The PDK used here is ASAP7 with modified .lib files: the timing, capacitance and power values were changed, while the .lef, .gds and wire RC files are unchanged. All results below are for the modified .lib, and differ from what the original PDK gives.

$ cat config.mk
export PLATFORM = asap7
export DESIGN_NAME = mp2_bitstream_shifter_flat
export DESIGN_NICKNAME = d
export VERILOG_FILES = /design/src/rtl/mp2_bitstream_shifter_pkg.sv /design/src/rtl/mp2_bitstream_shifter_if.sv /design/src/rtl/mp2_shift_insert.sv /design/src/rtl/mp2_bitstream_shifter.sv /design/src/flat_wrapper.sv
export SDC_FILE = /design/constraint.sdc
export NUM_CORES = 1
export LEC_CHECK = 0
export BC_NLDM_LIB_FILES = /design/modified/asap7sc7p5t_AO_RVT_FF_nldm_211120.lib /design/modified/asap7sc7p5t_INVBUF_RVT_FF_nldm_220122.lib /design/modified/asap7sc7p5t_OA_RVT_FF_nldm_211120.lib /design/modified/asap7sc7p5t_SIMPLE_RVT_FF_nldm_211120.lib /design/modified/asap7sc7p5t_SEQ_RVT_FF_nldm_220123.lib
export BUFFER_PORTS_ARGS = -buffer_cell BUFx3_ASAP7_75t_R
export CAP_MARGIN = 15
export CORE_AREA = 1 1 21.3 15.4
export CORNER = BC
export DETAILED_ROUTE_END_ITERATION = 10
export DIE_AREA = 0 0 22.3 16.4
export PLACE_DENSITY = 0.62
export SKIP_LAST_GASP = 1
export SLEW_MARGIN = 0
export SYNTH_ARGS = -nofsm -noshare
export SYNTH_HDL_FRONTEND = slang
export SYNTH_SLANG_ARGS = --single-unit
$ cat constraint.sdc
# times in ps, capacitances in fF
create_clock -name clock -period 720 [get_ports clock]
set_input_delay 108 -clock clock [delete_from_list [all_inputs] [get_ports clock]]
set_output_delay 108 -clock clock [all_outputs]
set_load 1 [all_outputs]
$ cat src/rtl/mp2_bitstream_shifter_pkg.sv
// Shared widths for the MP2 bitstream read path.
package mp2_defines;
   localparam int MP2_WORD_W    = 16;
   localparam int MP2_HOLD_W    = 32;
   localparam int MP2_SHIFT_W   = 5;
   localparam int MP2_MAX_SHIFT = 16;
   localparam int MP2_COUNT_W   = 6;   // holds 0..32 valid bits
endpackage

$ cat src/rtl/mp2_bitstream_shifter_if.sv
// Word-buffer handshake between the audio word buffer (master) and the shifter (slave).
interface mp2_bitstream_shifter_if;
   import mp2_defines::*;

   logic [MP2_WORD_W-1:0] Word_Data_I;
   logic                  Word_Valid_I;
   logic                  Word_Ready_O;

   modport master (output Word_Data_I, Word_Valid_I, input  Word_Ready_O);
   modport slave  (input  Word_Data_I, Word_Valid_I, output Word_Ready_O);
endinterface

$ cat src/rtl/mp2_shift_insert.sv
// Next holding-register value: consume shift_n MSBs, then optionally drop a word
// in directly below the bits that remain.
module mp2_shift_insert
   import mp2_defines::*;
(
   input  logic [MP2_HOLD_W-1:0]  hold,
   input  logic [MP2_COUNT_W-1:0] count_after,
   input  logic [MP2_SHIFT_W-1:0] shift_n,
   input  logic [MP2_WORD_W-1:0]  word,
   input  logic                   insert,
   output logic [MP2_HOLD_W-1:0]  next_hold
);
   logic [MP2_HOLD_W-1:0] shifted;
   logic [MP2_HOLD_W-1:0] word_pos;
   logic [MP2_HOLD_W-1:0] mask;

   assign shifted  = hold << shift_n;
   assign word_pos = {word, {MP2_WORD_W{1'b0}}} >> count_after;
   assign mask     = {{MP2_WORD_W{1'b1}}, {MP2_WORD_W{1'b0}}} >> count_after;

   assign next_hold = insert ? ((shifted & ~mask) | word_pos) : shifted;
endmodule

$ cat src/rtl/mp2_bitstream_shifter.sv
// MP2 bitstream read port: 16-bit MSB-first look-ahead window over a 32-bit
// holding register, consuming 1..16 bits per accepted shift.
module mp2_bitstream_shifter
   import mp2_defines::*;
#(
   parameter int CNT_WIDTH = 32
) (
   input  logic                   clock,
   input  logic                   resetn,
   input  logic                   Flush_I,
   mp2_bitstream_shifter_if.slave word_bus,
   input  logic [MP2_SHIFT_W-1:0] Shift_En_I,
   output logic                   Shift_Busy_O,
   output logic                   Byte_Allign_O,
   output logic [MP2_WORD_W-1:0]  Bitstream_Data_O,
   output logic                   Empty_O,
   output logic                   Shift_Error_O,
   output logic [CNT_WIDTH-1:0]   Bits_Consumed_O
);
   logic [MP2_HOLD_W-1:0]  hold_q, hold_next;
   logic [MP2_COUNT_W-1:0] count_q, count_after, count_next;
   logic [2:0]             phase_q;
   logic                   busy_q;
   logic                   shift_ok, shift_bad;
   logic [MP2_SHIFT_W-1:0] shift_n;
   logic                   word_ready, refill;

   assign shift_ok  = !busy_q && (Shift_En_I != '0) &&
                      (Shift_En_I <= MP2_SHIFT_W'(MP2_MAX_SHIFT));
   assign shift_bad = !busy_q && (Shift_En_I > MP2_SHIFT_W'(MP2_MAX_SHIFT));
   assign shift_n   = shift_ok ? Shift_En_I : '0;

   // Readiness looks at the count after this cycle's shift so a 16-bit
   // consume and a refill can land on the same edge.
   assign count_after = count_q - MP2_COUNT_W'(shift_n);
   assign word_ready  = !Flush_I && (count_after <= MP2_COUNT_W'(MP2_WORD_W));
   assign refill      = word_ready && word_bus.Word_Valid_I;
   assign count_next  = count_after + (refill ? MP2_COUNT_W'(MP2_WORD_W) : '0);

   mp2_shift_insert u_insert (
      .hold        (hold_q),
      .count_after (count_after),
      .shift_n     (shift_n),
      .word        (word_bus.Word_Data_I),
      .insert      (refill),
      .next_hold   (hold_next)
   );

   always_ff @(posedge clock) begin
      if (!resetn) begin
         hold_q          <= '0;
         count_q         <= '0;
         phase_q         <= '0;
         busy_q          <= 1'b1;
         Bits_Consumed_O <= '0;
         Shift_Error_O   <= 1'b0;
      end else if (Flush_I) begin
         hold_q          <= '0;
         count_q         <= '0;
         phase_q         <= '0;
         busy_q          <= 1'b1;
         Bits_Consumed_O <= '0;
      end else begin
         hold_q          <= hold_next;
         count_q         <= count_next;
         phase_q         <= phase_q + shift_n[2:0];
         busy_q          <= (count_next < MP2_COUNT_W'(MP2_WORD_W));
         Bits_Consumed_O <= Bits_Consumed_O + CNT_WIDTH'(shift_n);
         if (shift_bad)
            Shift_Error_O <= 1'b1;
      end
   end

   assign word_bus.Word_Ready_O = word_ready;
   assign Shift_Busy_O          = busy_q;
   assign Byte_Allign_O         = (phase_q == 3'd0);
   assign Bitstream_Data_O      = hold_q[MP2_HOLD_W-1 -: MP2_WORD_W];
   assign Empty_O               = busy_q && !word_bus.Word_Valid_I;
endmodule
$ cat src/flat_wrapper.sv
// flat-port wrapper written by rule: the top's interface ports become plain ports
module mp2_bitstream_shifter_flat import mp2_defines::*;
#(
   parameter int CNT_WIDTH = 32
)
  (clock, resetn, Flush_I, Shift_En_I, Shift_Busy_O, Byte_Allign_O, Bitstream_Data_O, Empty_O, Shift_Error_O, Bits_Consumed_O, word_bus_Word_Data_I, word_bus_Word_Valid_I, word_bus_Word_Ready_O);
  mp2_bitstream_shifter_if word_bus_i ();
  input  logic clock;
  input  logic resetn;
  input  logic Flush_I;
  input  logic [MP2_SHIFT_W-1:0] Shift_En_I;
  output logic Shift_Busy_O;
  output logic Byte_Allign_O;
  output logic [MP2_WORD_W-1:0] Bitstream_Data_O;
  output logic Empty_O;
  output logic Shift_Error_O;
  output logic [CNT_WIDTH-1:0] Bits_Consumed_O;
  input wire logic [$bits(word_bus_i.Word_Data_I)-1:0] word_bus_Word_Data_I;
  input wire logic [$bits(word_bus_i.Word_Valid_I)-1:0] word_bus_Word_Valid_I;
  output wire logic [$bits(word_bus_i.Word_Ready_O)-1:0] word_bus_Word_Ready_O;
  assign word_bus_i.Word_Data_I = word_bus_Word_Data_I;
  assign word_bus_i.Word_Valid_I = word_bus_Word_Valid_I;
  assign word_bus_Word_Ready_O = word_bus_i.Word_Ready_O;
  mp2_bitstream_shifter #(.CNT_WIDTH(CNT_WIDTH)) u_core (.clock(clock), .resetn(resetn), .Flush_I(Flush_I), .word_bus(word_bus_i), .Shift_En_I(Shift_En_I), .Shift_Busy_O(Shift_Busy_O), .Byte_Allign_O(Byte_Allign_O), .Bitstream_Data_O(Bitstream_Data_O), .Empty_O(Empty_O), .Shift_Error_O(Shift_Error_O), .Bits_Consumed_O(Bits_Consumed_O));
endmodule
$ cat asap7_excerpts/config.mk
# From asap7/config.mk (excerpt)
# A value set with ?= is a default, which the design's own settings replace.
export DONT_USE_CELLS          = *x1p*_ASAP7* *xp*_ASAP7*
export DONT_USE_CELLS          += SDF* ICG*
export MIN_ROUTING_LAYER       ?= M2
export MIN_CLK_ROUTING_LAYER   ?= M4
export MAX_ROUTING_LAYER       ?= M7
$ cat asap7_excerpts/tech.lef
# From asap7/lef/asap7_tech_1x_201209.lef (excerpt)
LAYER M1
  TYPE ROUTING ;
  DIRECTION VERTICAL ;
  PITCH 0.036 ;
  WIDTH 0.018 ;
END M1
LAYER M2
  TYPE ROUTING ;
  DIRECTION HORIZONTAL ;
  WIDTH 0.018 ;
  PITCH 0.045 0.036 ;
END M2
LAYER M3
  TYPE ROUTING ;
  DIRECTION VERTICAL ;
  PITCH 0.036 ;
  WIDTH 0.018 ;
END M3
LAYER M4
  TYPE ROUTING ;
  DIRECTION HORIZONTAL ;
  PITCH 0.048 ;
  WIDTH 0.024 ;
END M4
LAYER M5
  TYPE ROUTING ;
  DIRECTION VERTICAL ;
  PITCH 0.048 ;
  WIDTH 0.024 ;
END M5
LAYER M6
  TYPE ROUTING ;
  DIRECTION HORIZONTAL ;
  PITCH 0.064 ;
  WIDTH 0.032 ;
END M6
LAYER M7
  TYPE ROUTING ;
  DIRECTION VERTICAL ;
  PITCH 0.064 ;
  WIDTH 0.032 ;
  TYPE ROUTING ;
  DIRECTION VERTICAL ;
END M7
# From asap7/lef/asap7sc7p5t_28_R_1x_220121a.lef (excerpt)
SITE asap7sc7p5t
  CLASS CORE ;
  SIZE 0.054 BY 0.270 ;
END asap7sc7p5t
$ cat asap7_excerpts/setRC.tcl
# From asap7/setRC.tcl (excerpt)
# kohm/um and fF/um, for estimates until the routed wires are extracted.
set_layer_rc -layer M2 -resistance 4.62311E-02 -capacitance 1.84542E-01
set_layer_rc -layer M3 -resistance 3.63251E-02 -capacitance 1.53955E-01
set_layer_rc -layer M4 -resistance 2.03083E-02 -capacitance 1.89434E-01
set_layer_rc -layer M5 -resistance 1.93005E-02 -capacitance 1.71593E-01
set_layer_rc -layer M6 -resistance 1.18619E-02 -capacitance 1.76146E-01
set_layer_rc -layer M7 -resistance 1.25311E-02 -capacitance 1.47030E-01
set_wire_rc -signal -resistance 3.23151E-02 -capacitance 1.73323E-01
set_wire_rc -clock -resistance 5.13971E-02 -capacitance 1.44549E-01
$ cat asap7_excerpts/modified/cells.lib
/* modified .lib (not the original values) */
/* Excerpt of the modified library that the flow read. It holds, for a selection of cell families,
   the type with the most total area after synthesis of run 1. It also covers part of the worst
   setup path after synthesis of run 1. Delay tables are given for some arcs of that path, cut to
   the rows and columns near its slews and loads. Of an arc's conditions, only those that set its
   delay on the path are kept. The other tables are samples, cut to their first index points. All
   files have the units and conditions of the first. Other cells, attributes and tables are omitted.
   */
/* /design/modified/asap7sc7p5t_AO_RVT_FF_nldm_211120.lib (modified) */
library (asap7sc7p5t_AO_RVT_FF_nldm_211120) {
  delay_model : table_lookup;
  capacitive_load_unit (1,ff);
  leakage_power_unit : "1pW";
  time_unit : "1ps";
  voltage_unit : "1V";
  input_threshold_pct_fall : 50;
  input_threshold_pct_rise : 50;
  nom_voltage : 0.77;
  output_threshold_pct_fall : 50;
  output_threshold_pct_rise : 50;
  slew_lower_threshold_pct_fall : 10;
  slew_lower_threshold_pct_rise : 10;
  slew_upper_threshold_pct_fall : 90;
  slew_upper_threshold_pct_rise : 90;
  lu_table_template (delay_template_7x7_x1) {
    variable_1 : input_net_transition;
    variable_2 : total_output_net_capacitance;
  }
  cell (AO21x1_ASAP7_75t_R) {
    area : 0.08748;
    leakage_power () {
      value : 73.8136;
    }
    pin (Y) {
      direction : output;
      function : "(A1 * A2) + (B)";
      timing () {
        related_pin : "A2";
        timing_sense : positive_unate;
        timing_type : combinational;
        cell_rise (delay_template_7x7_x1) {
          index_1 ("10, 20, 40");
          index_2 ("0.72, 1.44, 2.88");
          values ( \
            "20.6595, 24.0604, 30.1669", \
            "23.915, 27.3992, 33.5487", \
            "27.9641, 31.4283, 37.6695" \
          );
        }
      }
    }
    pin (A1) {
      direction : input;
      capacitance : 0.471206;
    }
    pin (A2) {
      direction : input;
      capacitance : 0.481971;
    }
    pin (B) {
      direction : input;
      capacitance : 0.482192;
    }
  }
}
/* /design/modified/asap7sc7p5t_INVBUF_RVT_FF_nldm_220122.lib (modified) */
library (asap7sc7p5t_INVBUF_RVT_FF_nldm_211120) {
  lu_table_template (delay_template_7x7_x1) {
    variable_1 : input_net_transition;
    variable_2 : total_output_net_capacitance;
  }
  power_lut_template (power_template_7x7_x1) {
    variable_1 : input_transition_time;
    variable_2 : total_output_net_capacitance;
  }
  cell (BUFx2_ASAP7_75t_R) {
    area : 0.0729;
    leakage_power () {
      value : 49.5778;
    }
    pin (Y) {
      direction : output;
      function : "A";
      timing () {
        related_pin : "A";
        timing_sense : positive_unate;
        timing_type : combinational;
        cell_rise (delay_template_7x7_x1) {
          index_1 ("5, 10, 20");
          index_2 ("1.44, 2.88, 5.76");
          values ( \
            "20.9178, 24.6877, 31.3724", \
            "23.4312, 27.1915, 33.8804", \
            "27.8856, 31.6223, 38.2942" \
          );
        }
      }
      internal_power () {
        related_pin : "A";
        rise_power (power_template_7x7_x1) {
          index_1 ("5, 10, 20");
          index_2 ("1.44, 2.88");
          values ( \
            "0.283887, 0.296842", \
            "0.275389, 0.28667", \
            "0.268175, 0.276056" \
          );
        }
      }
    }
    pin (A) {
      direction : input;
      capacitance : 0.392389;
    }
  }
  cell (INVx1_ASAP7_75t_R) {
    area : 0.04374;
    leakage_power () {
      value : 23.8098;
    }
    pin (Y) {
      direction : output;
      function : "!A";
      timing () {
        related_pin : "A";
        timing_sense : negative_unate;
        timing_type : combinational;
        cell_fall (delay_template_7x7_x1) {
          index_1 ("20, 40");
          index_2 ("2.88, 5.76");
          values ( \
            "16.082, 23.7991", \
            "20.9376, 30.5199" \
          );
        }
      }
    }
    pin (A) {
      direction : input;
      capacitance : 0.60167;
    }
  }
}
/* /design/modified/asap7sc7p5t_OA_RVT_FF_nldm_211120.lib (modified) */
library (asap7sc7p5t_OA_RVT_FF_nldm_211120) {
  lu_table_template (delay_template_7x7_x1) {
    variable_1 : input_net_transition;
    variable_2 : total_output_net_capacitance;
  }
  cell (OA21x2_ASAP7_75t_R) {
    area : 0.10206;
    leakage_power () {
      value : 58.0126;
    }
    pin (Y) {
      direction : output;
      function : "(A1 * B) + (A2 * B)";
      timing () {
        related_pin : "A1";
        timing_sense : positive_unate;
        timing_type : combinational;
        cell_rise (delay_template_7x7_x1) {
          index_1 ("5, 10, 20");
          index_2 ("1.44, 2.88");
          values ( \
            "21.3031, 24.75", \
            "23.2937, 26.7413", \
            "27.1102, 30.5223" \
          );
        }
      }
    }
    pin (A1) {
      direction : input;
      capacitance : 0.556521;
    }
    pin (A2) {
      direction : input;
      capacitance : 0.583641;
    }
    pin (B) {
      direction : input;
      capacitance : 0.572689;
    }
  }
}
/* /design/modified/asap7sc7p5t_SIMPLE_RVT_FF_nldm_211120.lib (modified) */
library (asap7sc7p5t_SIMPLE_RVT_FF_nldm_250407) {
  lu_table_template (delay_template_7x7) {
    variable_1 : input_net_transition;
    variable_2 : total_output_net_capacitance;
  }
  power_lut_template (power_template_7x7) {
    variable_1 : input_transition_time;
    variable_2 : total_output_net_capacitance;
  }
  cell (AND2x2_ASAP7_75t_R) {
    area : 0.08748;
    pin (Y) {
      direction : output;
      function : "(A * B)";
      timing () {
        related_pin : "B";
        timing_sense : positive_unate;
        timing_type : combinational;
        cell_rise (delay_template_7x7) {
          index_1 ("20, 40, 80");
          index_2 ("1.44, 2.88");
          values ( \
            "22.7823, 25.8313", \
            "27.084, 30.1946", \
            "32.6801, 35.8477" \
          );
        }
      }
    }
    pin (A) {
      direction : input;
      capacitance : 0.475043;
    }
    pin (B) {
      direction : input;
      capacitance : 0.484689;
    }
  }
  cell (AND3x1_ASAP7_75t_R) {
    area : 0.08748;
    cell_leakage_power : 37.3997;
    leakage_power () {
      value : 37.3997;
    }
    pin (Y) {
      direction : output;
      function : "(A * B * C)";
      internal_power () {
        related_pin : "C";
        rise_power (power_template_7x7) {
          index_1 ("5, 10");
          index_2 ("0.72, 1.44, 2.88");
          values ( \
            "0.528702, 0.54306, 0.560386", \
            "0.513113, 0.527316, 0.544695" \
          );
        }
      }
    }
    pin (A) {
      direction : input;
      capacitance : 0.54879;
    }
    pin (B) {
      direction : input;
      capacitance : 0.514455;
    }
    pin (C) {
      direction : input;
      capacitance : 0.54215;
    }
  }
  cell (FAx1_ASAP7_75t_R) {
    area : 0.20412;
    cell_leakage_power : 113.435;
    leakage_power () {
      value : 113.435;
    }
    pin (CON) {
      direction : output;
      function : "(!A * !B) + (!A * !CI) + (!B * !CI)";
      timing () {
        related_pin : "B";
        timing_sense : negative_unate;
        timing_type : combinational;
        when : "(!A * CI)";
        cell_rise (delay_template_7x7) {
          index_1 ("5, 10");
          index_2 ("1.44, 2.88, 5.76");
          values ( \
            "20.5118, 28.6639, 44.712", \
            "22.026, 30.2401, 46.3617" \
          );
        }
      }
    }
    pin (SN) {
      direction : output;
      function : "(A * B * !CI) + (A * !B * CI) + (!A * B * CI) + (!A * !B * !CI)";
    }
    pin (A) {
      direction : input;
      capacitance : 1.34856;
    }
    pin (B) {
      direction : input;
      capacitance : 1.47971;
    }
    pin (CI) {
      direction : input;
      capacitance : 1.08985;
    }
  }
  cell (NAND2x1_ASAP7_75t_R) {
    area : 0.08748;
    cell_leakage_power : 37.9719;
    leakage_power () {
      value : 37.9719;
    }
    pin (Y) {
      direction : output;
      function : "(!A) + (!B)";
      timing () {
        related_pin : "A";
        timing_sense : negative_unate;
        timing_type : combinational;
        cell_rise (delay_template_7x7) {
          index_1 ("10, 20, 40");
          index_2 ("2.88, 5.76");
          values ( \
            "24.5229, 36.8013", \
            "30.0224, 42.323", \
            "39.8075, 53.584" \
          );
        }
      }
    }
    pin (A) {
      direction : input;
      capacitance : 0.744496;
    }
    pin (B) {
      direction : input;
      capacitance : 0.745579;
    }
  }
  cell (NOR2x1_ASAP7_75t_R) {
    area : 0.08748;
    cell_leakage_power : 34.4047;
    leakage_power () {
      value : 34.4047;
    }
    pin (Y) {
      direction : output;
      function : "(!A * !B)";
      timing () {
        related_pin : "A";
        timing_sense : negative_unate;
        timing_type : combinational;
        cell_rise (delay_template_7x7) {
          index_1 ("5, 10, 20");
          index_2 ("0.72, 1.44");
          values ( \
            "9.12969, 11.6715", \
            "10.7696, 13.3926", \
            "12.8823, 16.0096" \
          );
        }
      }
    }
    pin (A) {
      direction : input;
      capacitance : 0.860658;
    }
    pin (B) {
      direction : input;
      capacitance : 0.87231;
    }
  }
  cell (OR3x1_ASAP7_75t_R) {
    area : 0.08748;
    cell_leakage_power : 50.9647;
    leakage_power () {
      value : 50.9647;
    }
    pin (Y) {
      direction : output;
      function : "(A) + (B) + (C)";
    }
    pin (A) {
      direction : input;
      capacitance : 0.464123;
    }
    pin (B) {
      direction : input;
      capacitance : 0.435363;
    }
    pin (C) {
      direction : input;
      capacitance : 0.45885;
    }
  }
  cell (OR4x1_ASAP7_75t_R) {
    area : 0.10206;
    pin (Y) {
      direction : output;
      function : "(A) + (B) + (C) + (D)";
      timing () {
        related_pin : "D";
        timing_sense : positive_unate;
        timing_type : combinational;
        cell_fall (delay_template_7x7) {
          index_1 ("10, 20");
          index_2 ("0.72, 1.44");
          values ( \
            "39.1459, 43.4305", \
            "41.3901, 45.6865" \
          );
        }
      }
    }
    pin (A) {
      direction : input;
      capacitance : 0.46642;
    }
    pin (B) {
      direction : input;
      capacitance : 0.435688;
    }
    pin (C) {
      direction : input;
      capacitance : 0.434757;
    }
    pin (D) {
      direction : input;
      capacitance : 0.447615;
    }
  }
  cell (XNOR2x2_ASAP7_75t_R) {
    area : 0.16038;
    cell_leakage_power : 112.686;
    leakage_power () {
      value : 112.686;
    }
    pin (Y) {
      direction : output;
      function : "(A * B) + (!A * !B)";
      timing () {
        related_pin : "B";
        timing_sense : negative_unate;
        timing_type : combinational;
        when : "!A";
        cell_fall (delay_template_7x7) {
          index_1 ("40, 80");
          index_2 ("1.44, 2.88");
          values ( \
            "56.0796, 60.8287", \
            "62.9239, 67.6371" \
          );
        }
      }
    }
    pin (A) {
      direction : input;
      capacitance : 0.757568;
    }
    pin (B) {
      direction : input;
      capacitance : 0.710038;
    }
  }
}
/* /design/modified/asap7sc7p5t_SEQ_RVT_FF_nldm_220123.lib (modified) */
library (asap7sc7p5t_SEQ_RVT_FF_nldm_220123) {
  lu_table_template (delay_template_7x7) {
    variable_1 : input_net_transition;
    variable_2 : total_output_net_capacitance;
  }
  power_lut_template (passive_power_template_7x1) {
    variable_1 : input_transition_time;
  }
  cell (DFFHQNx1_ASAP7_75t_R) {
    area : 0.2916;
    leakage_power () {
      value : 132.614;
    }
    pin (QN) {
      direction : output;
      function : "IQN";
      timing () {
        related_pin : "CLK";
        timing_sense : non_unate;
        timing_type : rising_edge;
        cell_rise (delay_template_7x7) {
          index_1 ("5, 10");
          index_2 ("0.72, 1.44");
          values ( \
            "34.43, 37.8279", \
            "36.0344, 39.3917" \
          );
        }
      }
    }
    pin (CLK) {
      direction : input;
      capacitance : 0.490689;
      internal_power () {
        when : "(!D * !QN)";
        fall_power (passive_power_template_7x1) {
          index_1 ("5, 10, 20");
          values ( \
            "0.759136, 0.753008, 0.747554" \
          );
        }
      }
    }
    pin (D) {
      direction : input;
      capacitance : 0.584069;
    }
    ff (IQN,IQNN) {
      clocked_on : "CLK";
      next_state : "!D";
    }
  }
}
# results with the modified .lib
Cells and area after synthesis of run 1, for the excerpt's cell types
{"lib_cell": "DFFHQNx1", "count": 75, "area_um2": 21.870}
{"lib_cell": "BUFx2", "count": 100, "area_um2": 7.290}
{"lib_cell": "AND3x1", "count": 77, "area_um2": 6.736}
{"lib_cell": "AND2x2", "count": 72, "area_um2": 6.299}
{"lib_cell": "AO21x1", "count": 69, "area_um2": 6.036}
{"lib_cell": "OA21x2", "count": 58, "area_um2": 5.919}
{"lib_cell": "XNOR2x2", "count": 26, "area_um2": 4.170}
{"lib_cell": "OR3x1", "count": 42, "area_um2": 3.674}
{"lib_cell": "INVx1", "count": 74, "area_um2": 3.237}
{"lib_cell": "NAND2x1", "count": 37, "area_um2": 3.237}
{"lib_cell": "OR4x1", "count": 20, "area_um2": 2.041}
{"lib_cell": "NOR2x1", "count": 20, "area_um2": 1.750}
{"lib_cell": "FAx1", "count": 5, "area_um2": 1.021}
{"lib_cell": "types not in the excerpt (32)", "count": 295, "area_um2": 40.197}
{"lib_cell": "all cells", "count": 970, "area_um2": 113.476}

Slew, load and delay along the worst setup path after synthesis of run 1
Ideal clock, no wire load.
{"block": "synth_path_start", "path_type": "input port to flip-flop", "port_arrival_ps": 108.0}
{"lib_cell": "BUFx2", "pins": "A->Y", "edge_in_out": "rise->rise", "input_transition_ps": 0.0, "load_cap_fF": 3.91, "cell_delay_ps": 24.6, "out_arrival_ps": 132.6}
{"lib_cell": "INVx1", "pins": "A->Y", "edge_in_out": "rise->fall", "input_transition_ps": 23.8, "load_cap_fF": 3.82, "cell_delay_ps": 19.7, "out_arrival_ps": 152.2}
{"lib_cell": "BUFx2", "pins": "A->Y", "edge_in_out": "fall->fall", "input_transition_ps": 26.1, "load_cap_fF": 5.47, "cell_delay_ps": 41.3, "out_arrival_ps": 193.5}
{"lib_cell": "AND3x1", "pins": "C->Y", "edge_in_out": "fall->fall", "input_transition_ps": 27.7, "load_cap_fF": 0.39, "cell_delay_ps": 20.3, "out_arrival_ps": 213.7}
{"lib_cell": "BUFx2", "pins": "A->Y", "edge_in_out": "fall->fall", "input_transition_ps": 6.4, "load_cap_fF": 5.46, "cell_delay_ps": 31.7, "out_arrival_ps": 245.5}
{"lib_cell": "AND2x2", "pins": "B->Y", "edge_in_out": "fall->fall", "input_transition_ps": 27.0, "load_cap_fF": 1.48, "cell_delay_ps": 25.0, "out_arrival_ps": 270.5}
{"lib_cell": "FAx1", "pins": "B->CON", "edge_in_out": "fall->rise", "input_transition_ps": 9.5, "load_cap_fF": 2.07, "cell_delay_ps": 25.5, "out_arrival_ps": 296.0}
{"lib_cell": "XNOR2x2", "pins": "B->Y", "edge_in_out": "rise->fall", "input_transition_ps": 49.0, "load_cap_fF": 0.94, "cell_delay_ps": 56.0, "out_arrival_ps": 352.0}
{"lib_cell": "OR4x1", "pins": "D->Y", "edge_in_out": "fall->fall", "input_transition_ps": 14.8, "load_cap_fF": 0.39, "cell_delay_ps": 38.3, "out_arrival_ps": 390.2}
{"lib_cell": "BUFx2", "pins": "A->Y", "edge_in_out": "fall->fall", "input_transition_ps": 12.8, "load_cap_fF": 3.68, "cell_delay_ps": 31.2, "out_arrival_ps": 421.5}
{"lib_cell": "NAND2x1", "pins": "A->Y", "edge_in_out": "fall->rise", "input_transition_ps": 20.2, "load_cap_fF": 4.10, "cell_delay_ps": 35.3, "out_arrival_ps": 456.8}
{"lib_cell": "AND3x2", "pins": "C->Y", "edge_in_out": "rise->rise", "input_transition_ps": 49.6, "load_cap_fF": 4.54, "cell_delay_ps": 38.4, "out_arrival_ps": 495.2}
{"lib_cell": "AO21x1", "pins": "A2->Y", "edge_in_out": "rise->rise", "input_transition_ps": 24.6, "load_cap_fF": 1.94, "cell_delay_ps": 30.5, "out_arrival_ps": 525.6}
{"lib_cell": "AND4x1", "pins": "C->Y", "edge_in_out": "rise->rise", "input_transition_ps": 22.5, "load_cap_fF": 0.78, "cell_delay_ps": 29.2, "out_arrival_ps": 554.9}
{"lib_cell": "BUFx2", "pins": "A->Y", "edge_in_out": "rise->rise", "input_transition_ps": 13.9, "load_cap_fF": 4.97, "cell_delay_ps": 33.8, "out_arrival_ps": 588.6}
{"lib_cell": "AND2x2", "pins": "B->Y", "edge_in_out": "rise->rise", "input_transition_ps": 29.0, "load_cap_fF": 1.01, "cell_delay_ps": 23.8, "out_arrival_ps": 612.4}
{"lib_cell": "AO32x1", "pins": "B2->Y", "edge_in_out": "rise->rise", "input_transition_ps": 9.4, "load_cap_fF": 0.39, "cell_delay_ps": 24.3, "out_arrival_ps": 636.8}
{"lib_cell": "BUFx2", "pins": "A->Y", "edge_in_out": "rise->rise", "input_transition_ps": 12.1, "load_cap_fF": 0.58, "cell_delay_ps": 22.1, "out_arrival_ps": 658.9}
{"block": "synth_capture", "arrival_ps": 658.9, "t_required_ps": 704.4, "setup_slack_ps": 45.5}

# results with the modified .lib
==> reports/results.tsv, run 1 <==
metric	value	unit
area of the core	290	um2
Main synth FF type	DFFHQNx1	
Setup TNS Final	0	ps
via/cell ratio	9.21	
flop-to-flop setup slack	110	ps
post-CTS sizing	0	
element type at the critical path start	flip-flop	
CTS max path bufs	2	
num ports	78	
CTS Buf Count	9	
DP HPWL	2.52	mm
ratio of cells with drive above 1 in the final layout	0.409	
drt wl/cell	3.08	um
Worst-path clk slew	31	ps
Pleak	55.8	nW
Syn Std Cell Area	113	um2
final core occ	0.408	
Total GRT Usage	0.107	
Synth area leader	DFFHQNx1	
Post-CTS Repair Setup Buffers	0	
critical path arrival	572	ps
Crit-path slowest cell	DFFHQNx1	
port bufs	77	
CTS Hold Bufs	0	
antenna cells	0	
Area contributors post-synth	DFFHQNx1 19%, BUFx2 6.4%, AND3x1 5.9%, AND2x2 5.6%, AO21x1 5.3%	
Worst Max-Slew Pin Slew	199	ps
Post-synth ARST share	0	
Slew Limit Fails	0	
Synth top area share	0.193	
count of cell types in the netlist	45	
total gr overflow	0	
largest net degree at the start of global routing	61	
# DRC	0	
CTS tree	built	
CP max stage delay	71	ps
first-pass GRT wire length	4.87	mm
max_cap viols	0	
final setup vio count	0	
run status	completed	
RSZ-0062 raised after global routing	false	
fin crit period	680	ps
Synth Area per Inst	0.117	um2
Vias	9910	
Syn Nets	1000	
Final nets	996	
crit path cell chain	BUFx3 -> NAND2x1 -> OR2x2 -> INVx4 -> OR2x2 -> AO22x1 -> OR3x1 -> AND2x2 -> AND3x1 -> BUFx3	
R2R depth	12	
total power draw	0.529	mW
maximum fanout along the worst path	35	
number of core rows	53	
drt first pass iters	4	
Starting Density	0.392	
CP Data Required Time	612	ps
hold endpoint	u_core.Bits_Consumed_O[12]$_SDFF_PP0_	
Peak VDD IR	1410	uV
max frequency	1.47	GHz
Synth Register Bits	75	
vias in the first global route	8290	
GPL Wtd Cong	0.612	
H-tree depth	3	
root buf cell	BUFx4	
sequential share of the synthesized area	0.193	
die footprint	366	um2
later-pin clock latency in the skew report	80	ps
clock sinks	75	
Min Hold Slack	45.8	ps
final WL	3.31	mm
Crit. End Element	output pin	
Rel. slew slack	0.377	
worst hold start	u_core.Bits_Consumed_O[12]$_SDFF_PP0_	
Reg2Reg Capture Point	u_core.hold_q[5]$_SDFF_PP0_	
cell count after synthesis	970	
crit path kind	reg2out	
Die Width	22.3	um
Fin. Hold Viols	0	
starting DRC count in detailed routing	401	
die height	16.4	um
Routed Antenna Nets	0	
Fillers	1432	
final worst-path cycle share	0.944	
hold depth	1	
Final Skew	4.47	ps
synth warn	1	
R2R Path Start	u_core.Shift_Busy_O$_SDFF_PP1_	
cell area power density	4470	mW/mm2
commonest non-fill, non-tap cells in the layout	92 x BUFx3, 77 x AND3x1, 75 x DFFHQNx1	
Worst Hold Class	reg2reg	
commonest non-fill, non-tap cell in the layout	BUFx3	
area delta synth->final	4.12	%
sequential cells by signal (all words and copies together) (netlist names):
register                flops
u_core.Shift_Busy_O         1
u_core.phase_q              3
u_core.hold_q              32
u_core.Shift_Error_O        1
u_core.count_q              6
u_core.Bits_Consumed_O     32
layout make-up:
cell class	count	area, um2	share of cell area
Clock buffer	10	1.36	0.0115
Clock inverter	5	0.467	0.00395
Inverter	75	3.32	0.0281
Multi-Input combinational cell	712	79.9	0.676
Sequential cell	75	21.9	0.185
Tap cell	106	3.09	0.0262
Timing Repair Buffer	93	8.19	0.0693
report_power, final:
group          total, mW  leakage [nW]  internal (mW)  switching [mW]
registers          0.175          10.8          0.170         0.00540
logic              0.225          44.1          0.130          0.0950
clock network      0.128         0.913         0.0692          0.0588
routing by layer:
metal | share of wire | GRT usage | wire (um)
M3 | 0.42 | 0.182 | 1380
M5 | 0.021 | 0.0170 | 68
M7 | 0 | 0 | 0
M2 | 0.40 | 0.271 | 1340
M4 | 0.16 | 0.0518 | 526
M6 | 0 | 0 | 0
cell families (layout without fill, tap and decap cells):
| family | count (synthesis) | count (layout) | synth area share |
|---|---|---|---|
| adder cells (fa/ha/maj) | 6 | 6 | 0.0102 |
| flip-flops | 75 | 75 | 0.193 |
| AND/OR/NAND/NOR | 342 | 342 | 0.275 |
| XOR/XNOR | 32 | 32 | 0.0455 |
| buffers and inverters | 183 | 183 | 0.104 |
| AO/OA/AOI/OAI | 332 | 332 | 0.373 |
worst max path at each step:
stage / endpoint / depth (start not counted) / from / slack, ps
floorplan: u_core.hold_q[13]$_SDFF_PP0_ / 18 / Shift_En_I[4] / 46
global placement: u_core.hold_q[5]$_SDFF_PP0_ / 13 / Shift_En_I[1] / 98
detailed placement: u_core.hold_q[5]$_SDFF_PP0_ / 13 / Shift_En_I[1] / 90
CTS: word_bus_Word_Ready_O / 11 / u_core.Shift_Busy_O$_SDFF_PP1_ / 50
global route: word_bus_Word_Ready_O / 11 / u_core.Shift_Busy_O$_SDFF_PP1_ / 27
finish: word_bus_Word_Ready_O / 10 / u_core.Shift_Busy_O$_SDFF_PP1_ / 40
through the flow:
step	worst slack [ps]	cells	instance area, um2
floorplan	45.5	970	113
CTS	49.8	1076	118
global route	26.9	1076	118
detailed placement	90.5	1061	116
global placement	97.6	1061	116
finish	40.1	1076	118
synth_stat cells, types with 2 or more instances:
cell type and n:
BUFx2 100, AND3x1 77, DFFHQNx1 75, INVx1 74, AND2x2 72, AO21x1 69, OA21x2 58, OA211x2 48
AND4x1 44, OR3x1 42, NAND2x1 37, AO221x1 35, XNOR2x2 26, OR2x2 22, NOR2x1 20, OR4x1 20
AOI21x1 18, AO211x2 17, OAI21x1 17, AO32x1 14, OA31x2 13, OA33x2 11, AOI211x1 7, BUFx6f 7
AO31x2 6, FAx1 5, OAI22x1 5, AO22x1 4, OA22x2 4, XOR2x2 4, AND5x1 2, AOI221x1 2
NOR3x1 2, XNOR2x1 2
worst max-delay path: cells and delay by family (launching register included):
family,cells,cell delay (ps)
AO/OA/AOI/OAI,1,37
buffers and inverters,3,117
flip-flops,1,71
AND/OR/NAND/NOR,6,256
Power figures use the tool's default switching activity.
==> run 2, diff against run 1 <==
PLACE_DENSITY = default   (was 0.62)
# results with the modified .lib
==> run 2 against run 1 <==
Fmax increased by 0.17%. Wire length increased by 1.6%. Clock skew increased by 0.49 ps. First-iteration DRC count increased by 2.7%. Largest power group unchanged. Critical path type unchanged. Count of clock-buffer cells in the layout unchanged. Sequential share of layout area decreased by 0.10 points. Die area unchanged. Via count decreased by 0.98%. Sequential cell count unchanged. Core utilization increased by 0.23 points.
==> reports/results.tsv, run 2 (same netlist as run 1, synthesis figures left out) <==
metric	value	unit	change
total power draw	0.530	mW	+0.35%
biggest regs	u_core.Bits_Consumed_O: 32 flops, u_core.hold_q: 32 flops, u_core.count_q: 6 flops		
combinational power share	0.425		about the same
Peak VDD IR	2050	uV	+45%
Power Internal	0.363	mW	-1.6%
final core occ	0.410		+0.00232
Die Width	22.3	um	unchanged
commonest non-fill, non-tap cells in the layout	93 x BUFx3, 77 x AND3x1, 75 x DFFHQNx1		
area delta synth->final	4.72	%	
die height	16.4	um	unchanged
WL M2	1.37	mm	+2.5%
H-tree depth	3		unchanged
root buf cell	BUFx4		
Setup TNS Final	0	ps	unchanged
dpl cells	1062		+0.094%
CP Data Required Time	612	ps	about the same
maximum fanout along the worst path	16		-54%
number of core rows	53		unchanged
run status	completed		
drt wl/cell	3.12	um	+1.4%
max_cap viols	0		unchanged
CTS max path bufs	2		unchanged
via/cell ratio	9.10		-1.2%
Fin. Hold Viols	0		unchanged
final WL	3.37	mm	+1.6%
Worst Hold Class	reg2reg		
Starting Density	0.392		unchanged
critical path arrival	571	ps	about the same
first-pass GRT wire length	4.91	mm	+0.84%
RSZ-0062 raised after global routing	false		
ratio of cells with drive above 1 in the final layout	0.410		+0.00122
clock sinks	75		unchanged
CTS Hold Bufs	0		unchanged
element type at the critical path start	flip-flop		
Rel. slew slack	0.381		+0.00398
starting DRC count in detailed routing	412		+2.7%
DP HPWL	2.53	mm	+0.37%
Pleak	55.9	nW	+0.11%
routed wl M4	507	um	-3.6%
vias in the first global route	8312		+0.27%
drt first pass iters	4		unchanged
fin crit period	679	ps	-1.16 ps
Total GRT Usage	0.108		+0.00140
CTS Buf Count	9		unchanged
commonest non-fill, non-tap cell in the layout	BUFx3		
M3 WL	1.42	mm	+2.9%
Seq pwr share	0.331		about the same
Post-CTS Repair Setup Buffers	0		unchanged
die footprint	366	um2	unchanged
post-CTS sizing	0		unchanged
Crit. End Element	output pin		
final worst-path cycle share	0.943		-0.00161
num ports	78		unchanged
CTS tree	built		
later-pin clock latency in the skew report	82	ps	about the same
Routed Antenna Nets	0		unchanged
# DRC	0		unchanged
Final nets	997		+0.10%
max frequency	1.47	GHz	+0.17%
Clk network pwr share	0.244		+0.002
Switching Share	0.315		+0.0134
final setup vio count	0		unchanged
GPL Wtd Cong	0.626		+2.3%
cell area power density	4460	mW/mm2	-0.21%
Worst Max-Slew Pin Slew	198	ps	-1.27 ps
crit path kind	reg2out		
port bufs	77		unchanged
antenna cells	0		unchanged
Vias	9813		-0.98%
Worst-path clk slew	33	ps	+2 ps
Slew Limit Fails	0		unchanged
Min Hold Slack	48.5	ps	+2.75 ps
largest net degree at the start of global routing	61		unchanged
Final Skew	4.95	ps	+0.489 ps
non-filler cells, final	1078		+0.19%
sw power	0.167	mW	+4.8%
total gr overflow	0		unchanged
area of the core	290	um2	unchanged
run 2: metrics by stage:
step	setup slack, ps	area [um2]
after floorplan	45.5	113
after global placement	97.2	116
after detailed placement	88.7	116
after CTS	42.6	119
after global routing	22.4	119
final	41.2	119
run 2: worst paths after layout:
| check | slack, ps | depth (start not counted) | start | end |
|---|---|---|---|---|
| setup / recovery | 41 | 11 | u_core.Shift_Busy_O$_SDFF_PP1_ | word_bus_Word_Ready_O |
| hold / removal | 49 | 1 | u_core.Bits_Consumed_O[12]$_SDFF_PP0_ | u_core.Bits_Consumed_O[12]$_SDFF_PP0_ |
| setup reg to reg | 104 | 12 | u_core.Shift_Busy_O$_SDFF_PP1_ | u_core.hold_q[5]$_SDFF_PP0_ |
| hold reg to reg | 49 | 1 | u_core.Bits_Consumed_O[12]$_SDFF_PP0_ | u_core.Bits_Consumed_O[12]$_SDFF_PP0_ |
run 2: layer usage:
layer	global-route usage	vias to the layer above	part of all wire
M6	0.00709	0	0.0036
M7	0	-	0
M1	-	3552	-
M4	0.0456	67	0.15
M3	0.188	877	0.42
M2	0.274	5312	0.41
M5	0.0149	5	0.016
run 2: layout make-up:
class / count / area (um2)
Clock buffer: 10 / 1.15
Timing Repair Buffer: 94 / 8.28
Inverter: 75 / 3.32
Fill cell: 1464 / 171
Sequential cell: 75 / 21.9
Clock inverter: 6 / 1.25
Multi-Input combinational cell: 712 / 79.9
Tap cell: 106 / 3.09
run 2: power groups by stage:
stage / logic, mW / registers, mW / clock network, mW
finish: 0.225 / 0.176 / 0.129
global route: 0.231 / 0.176 / 0.135
CTS: 0.222 / 0.176 / 0.130
detailed placement: 0.222 / 0.182 / 0
global placement: 0.222 / 0.182 / 0
floorplan: 0.198 / 0.179 / 0
run 2: critical path, stage by stage (launching register included):
cell and delay [ps]:
DFFHQNx1 76, INVx1 56, OR3x1 52, INVx1 14, FAx1 24, XNOR2x2 45
OR4x1 62, NAND2x1 33, AND3x2 39, AO21x1 33, AND3x1 26, BUFx3 24
==> run 3, diff against run 2 <==
clock period = 670 ps   (was 720 ps; I/O delays follow)
# results with the modified .lib
==> run 3 against run 2 <==
Clock skew fell by 0.35 ps. Die area did not move. Global-route usage barely moved. Sequential cell count did not move. Total power rose by 7.4%. Design area fell by 0.18%. Setup slack got worse by 19 ps. Non-clock buffer count rose by 2. Count of clock-buffer cells in the layout did not move. Combinational power rose by 8%. Clock power rose by 8%. Sequential share of layout area barely moved.
==> reports/results.tsv, run 3 (same netlist as run 1, synthesis figures left out) <==
metric	value	unit	change
H-tree depth	3		unchanged
DP HPWL	2.53	mm	about the same
Min Hold Slack	42.7	ps	-5.84 ps
CTS tree	built		
die footprint	366	um2	unchanged
element type at the critical path start	flip-flop		
R2R depth	12		unchanged
commonest non-fill, non-tap cell in the layout	BUFx3		
Slew Limit Fails	0		unchanged
Post-CTS Repair Setup Buffers	0		unchanged
ratio of cells with drive above 1 in the final layout	0.411		+0.000606
Starting Density	0.392		unchanged
setup ws final	22.7	ps	-18.5 ps
maximum fanout along the worst path	47		+31
Setup TNS Final	0	ps	unchanged
area delta synth->final	4.52	%	
Worst-path clk slew	31	ps	-2 ps
drt first pass iters	4		unchanged
RSZ-0062 raised after global routing	false		
Total GRT Usage	0.108		-0.000142
crit path cell chain	BUFx3 -> NAND2x1 -> OR2x2 -> INVx4 -> OR2x2 -> AO22x1 -> OR3x1 -> AND2x2 -> AND3x1 -> BUFx3		
CTS Hold Bufs	0		unchanged
M3 WL	1.40	mm	-1.9%
post-route cell area	119	um2	-0.18%
final WL	3.34	mm	-0.62%
routed wl M4	551	um	+8.7%
GPL Wtd Cong	0.611		-2.3%
biggest regs	u_core.Bits_Consumed_O: 32 flops, u_core.hold_q: 32 flops, u_core.count_q: 6 flops		
Die Width	22.3	um	unchanged
worst hold start	resetn		
flop-to-flop setup slack	113	ps	+9 ps
pre-CTS WS	52.4	ps	-36.3 ps
num ports	78		unchanged
area of the core	290	um2	unchanged
Final nets	999		+0.20%
antenna cells	0		unchanged
Crit. End Element	output pin		
max_cap viols	0		unchanged
CTS Buf Count	9		unchanged
drt wl/cell	3.10	um	-0.72%
DP Area	117	um2	+0.15%
CTS max path bufs	2		unchanged
Final Skew	4.61	ps	-0.345 ps
Pleak	56.0	nW	+0.15%
starting DRC count in detailed routing	332		-19%
uppermost layer routed	M5		
Crit-path slowest cell	BUFx3		
vias in the first global route	8302		-0.12%
Rel. slew slack	0.345		-0.0364
later-pin clock latency in the skew report	80	ps	about the same
post-CTS sizing	0		unchanged
final setup vio count	0		unchanged
Vias	9903		+0.92%
number of core rows	53		unchanged
port bufs	77		unchanged
R2R Path Start	u_core.Shift_Busy_O$_SDFF_PP1_		
Reg2Reg Capture Point	u_core.hold_q[5]$_SDFF_PP0_		
cell area power density	4800	mW/mm2	+7.6%
first-pass GRT wire length	4.92	mm	+0.14%
run status	completed		
Peak VDD IR	2030	uV	-0.73%
CP max stage delay	67	ps	-8 ps
fin crit period	647	ps	
CP Data Required Time	570	ps	-42 ps
max frequency	1.54	GHz	
WL M2	1.35	mm	-1.7%
Routed Antenna Nets	0		unchanged
total power draw	0.569	mW	+7.4%
clock sinks	75		unchanged
Fin. Hold Viols	0		unchanged
hold depth	2		+1
root buf cell	BUFx4		
crit path kind	reg2out		
largest net degree at the start of global routing	61		unchanged
total gr overflow	0		unchanged
Worst Hold Class	in2reg		
final worst-path cycle share	0.966		
# DRC	0		unchanged
commonest non-fill, non-tap cells in the layout	95 x BUFx3, 77 x AND3x1, 75 x DFFHQNx1		
hold endpoint	u_core.Bits_Consumed_O[5]$_SDFF_PP0_		
die height	16.4	um	unchanged
via/cell ratio	9.18		+0.82%
critical path arrival	547	ps	-24 ps
Worst Max-Slew Pin Slew	210	ps	+11.6 ps
[run 3: changes by cell type in the layout (fill, tap and decap cells not counted), sizes merged]
cell     delta
BUF         +2
INV         +1
CKINVDC     -2
[run 3: layout make-up]
type	instances	area, um2
Timing Repair Buffer	96	8.46
Multi-Input combinational cell	712	79.9
Fill cell	1459	171
Sequential cell	75	21.9
Tap cell	106	3.09
Clock buffer	10	1.36
Clock inverter	5	0.656
Inverter	75	3.32
[run 3: per-layer routing]
metal,vias to the layer above,GRT usage
M7,-,0
M6,0,0
M5,0,0.0139
M4,76,0.0517
M3,921,0.183
M2,5351,0.280
M1,3555,-
[run 3: through the flow]
step           utilization  std cells
2_1_floorplan            -        970
3_3_place_gp         0.402       1064
3_5_place_dp         0.402       1064
4_1_cts              0.409       1079
5_1_grt              0.409       1079
6_report             0.409       1079
[run 3: power by group]
part           leakage (nW)  internal (mW)  switching (mW)
Combinational          44.2          0.140           0.102
Sequential             10.8          0.183         0.00506
Clock                 0.898         0.0743          0.0648
Total                  56.0          0.397           0.172
[run 3: worst max path at each step]
stage,from,end,slack [ps]
4_1_cts,u_core.Shift_Busy_O$_SDFF_PP1_,word_bus_Word_Ready_O,33
3_5_place_dp,Shift_En_I[4],u_core.hold_q[5]$_SDFF_PP0_,52
3_3_place_gp,Shift_En_I[1],word_bus_Word_Ready_O,59
5_1_grt,u_core.Shift_Busy_O$_SDFF_PP1_,word_bus_Word_Ready_O,6
2_1_floorplan,Shift_En_I[4],u_core.hold_q[13]$_SDFF_PP0_,3
6_report,u_core.Shift_Busy_O$_SDFF_PP1_,word_bus_Word_Ready_O,23
[run 3: critical path: cells and delay by family, from the launching register on]
family                 cells  cell delay [ps]
buffers and inverters      3              115
AOI/OAI and AO/OA          1               36
DFF                        1               44
and+or+nand+nor            6              261
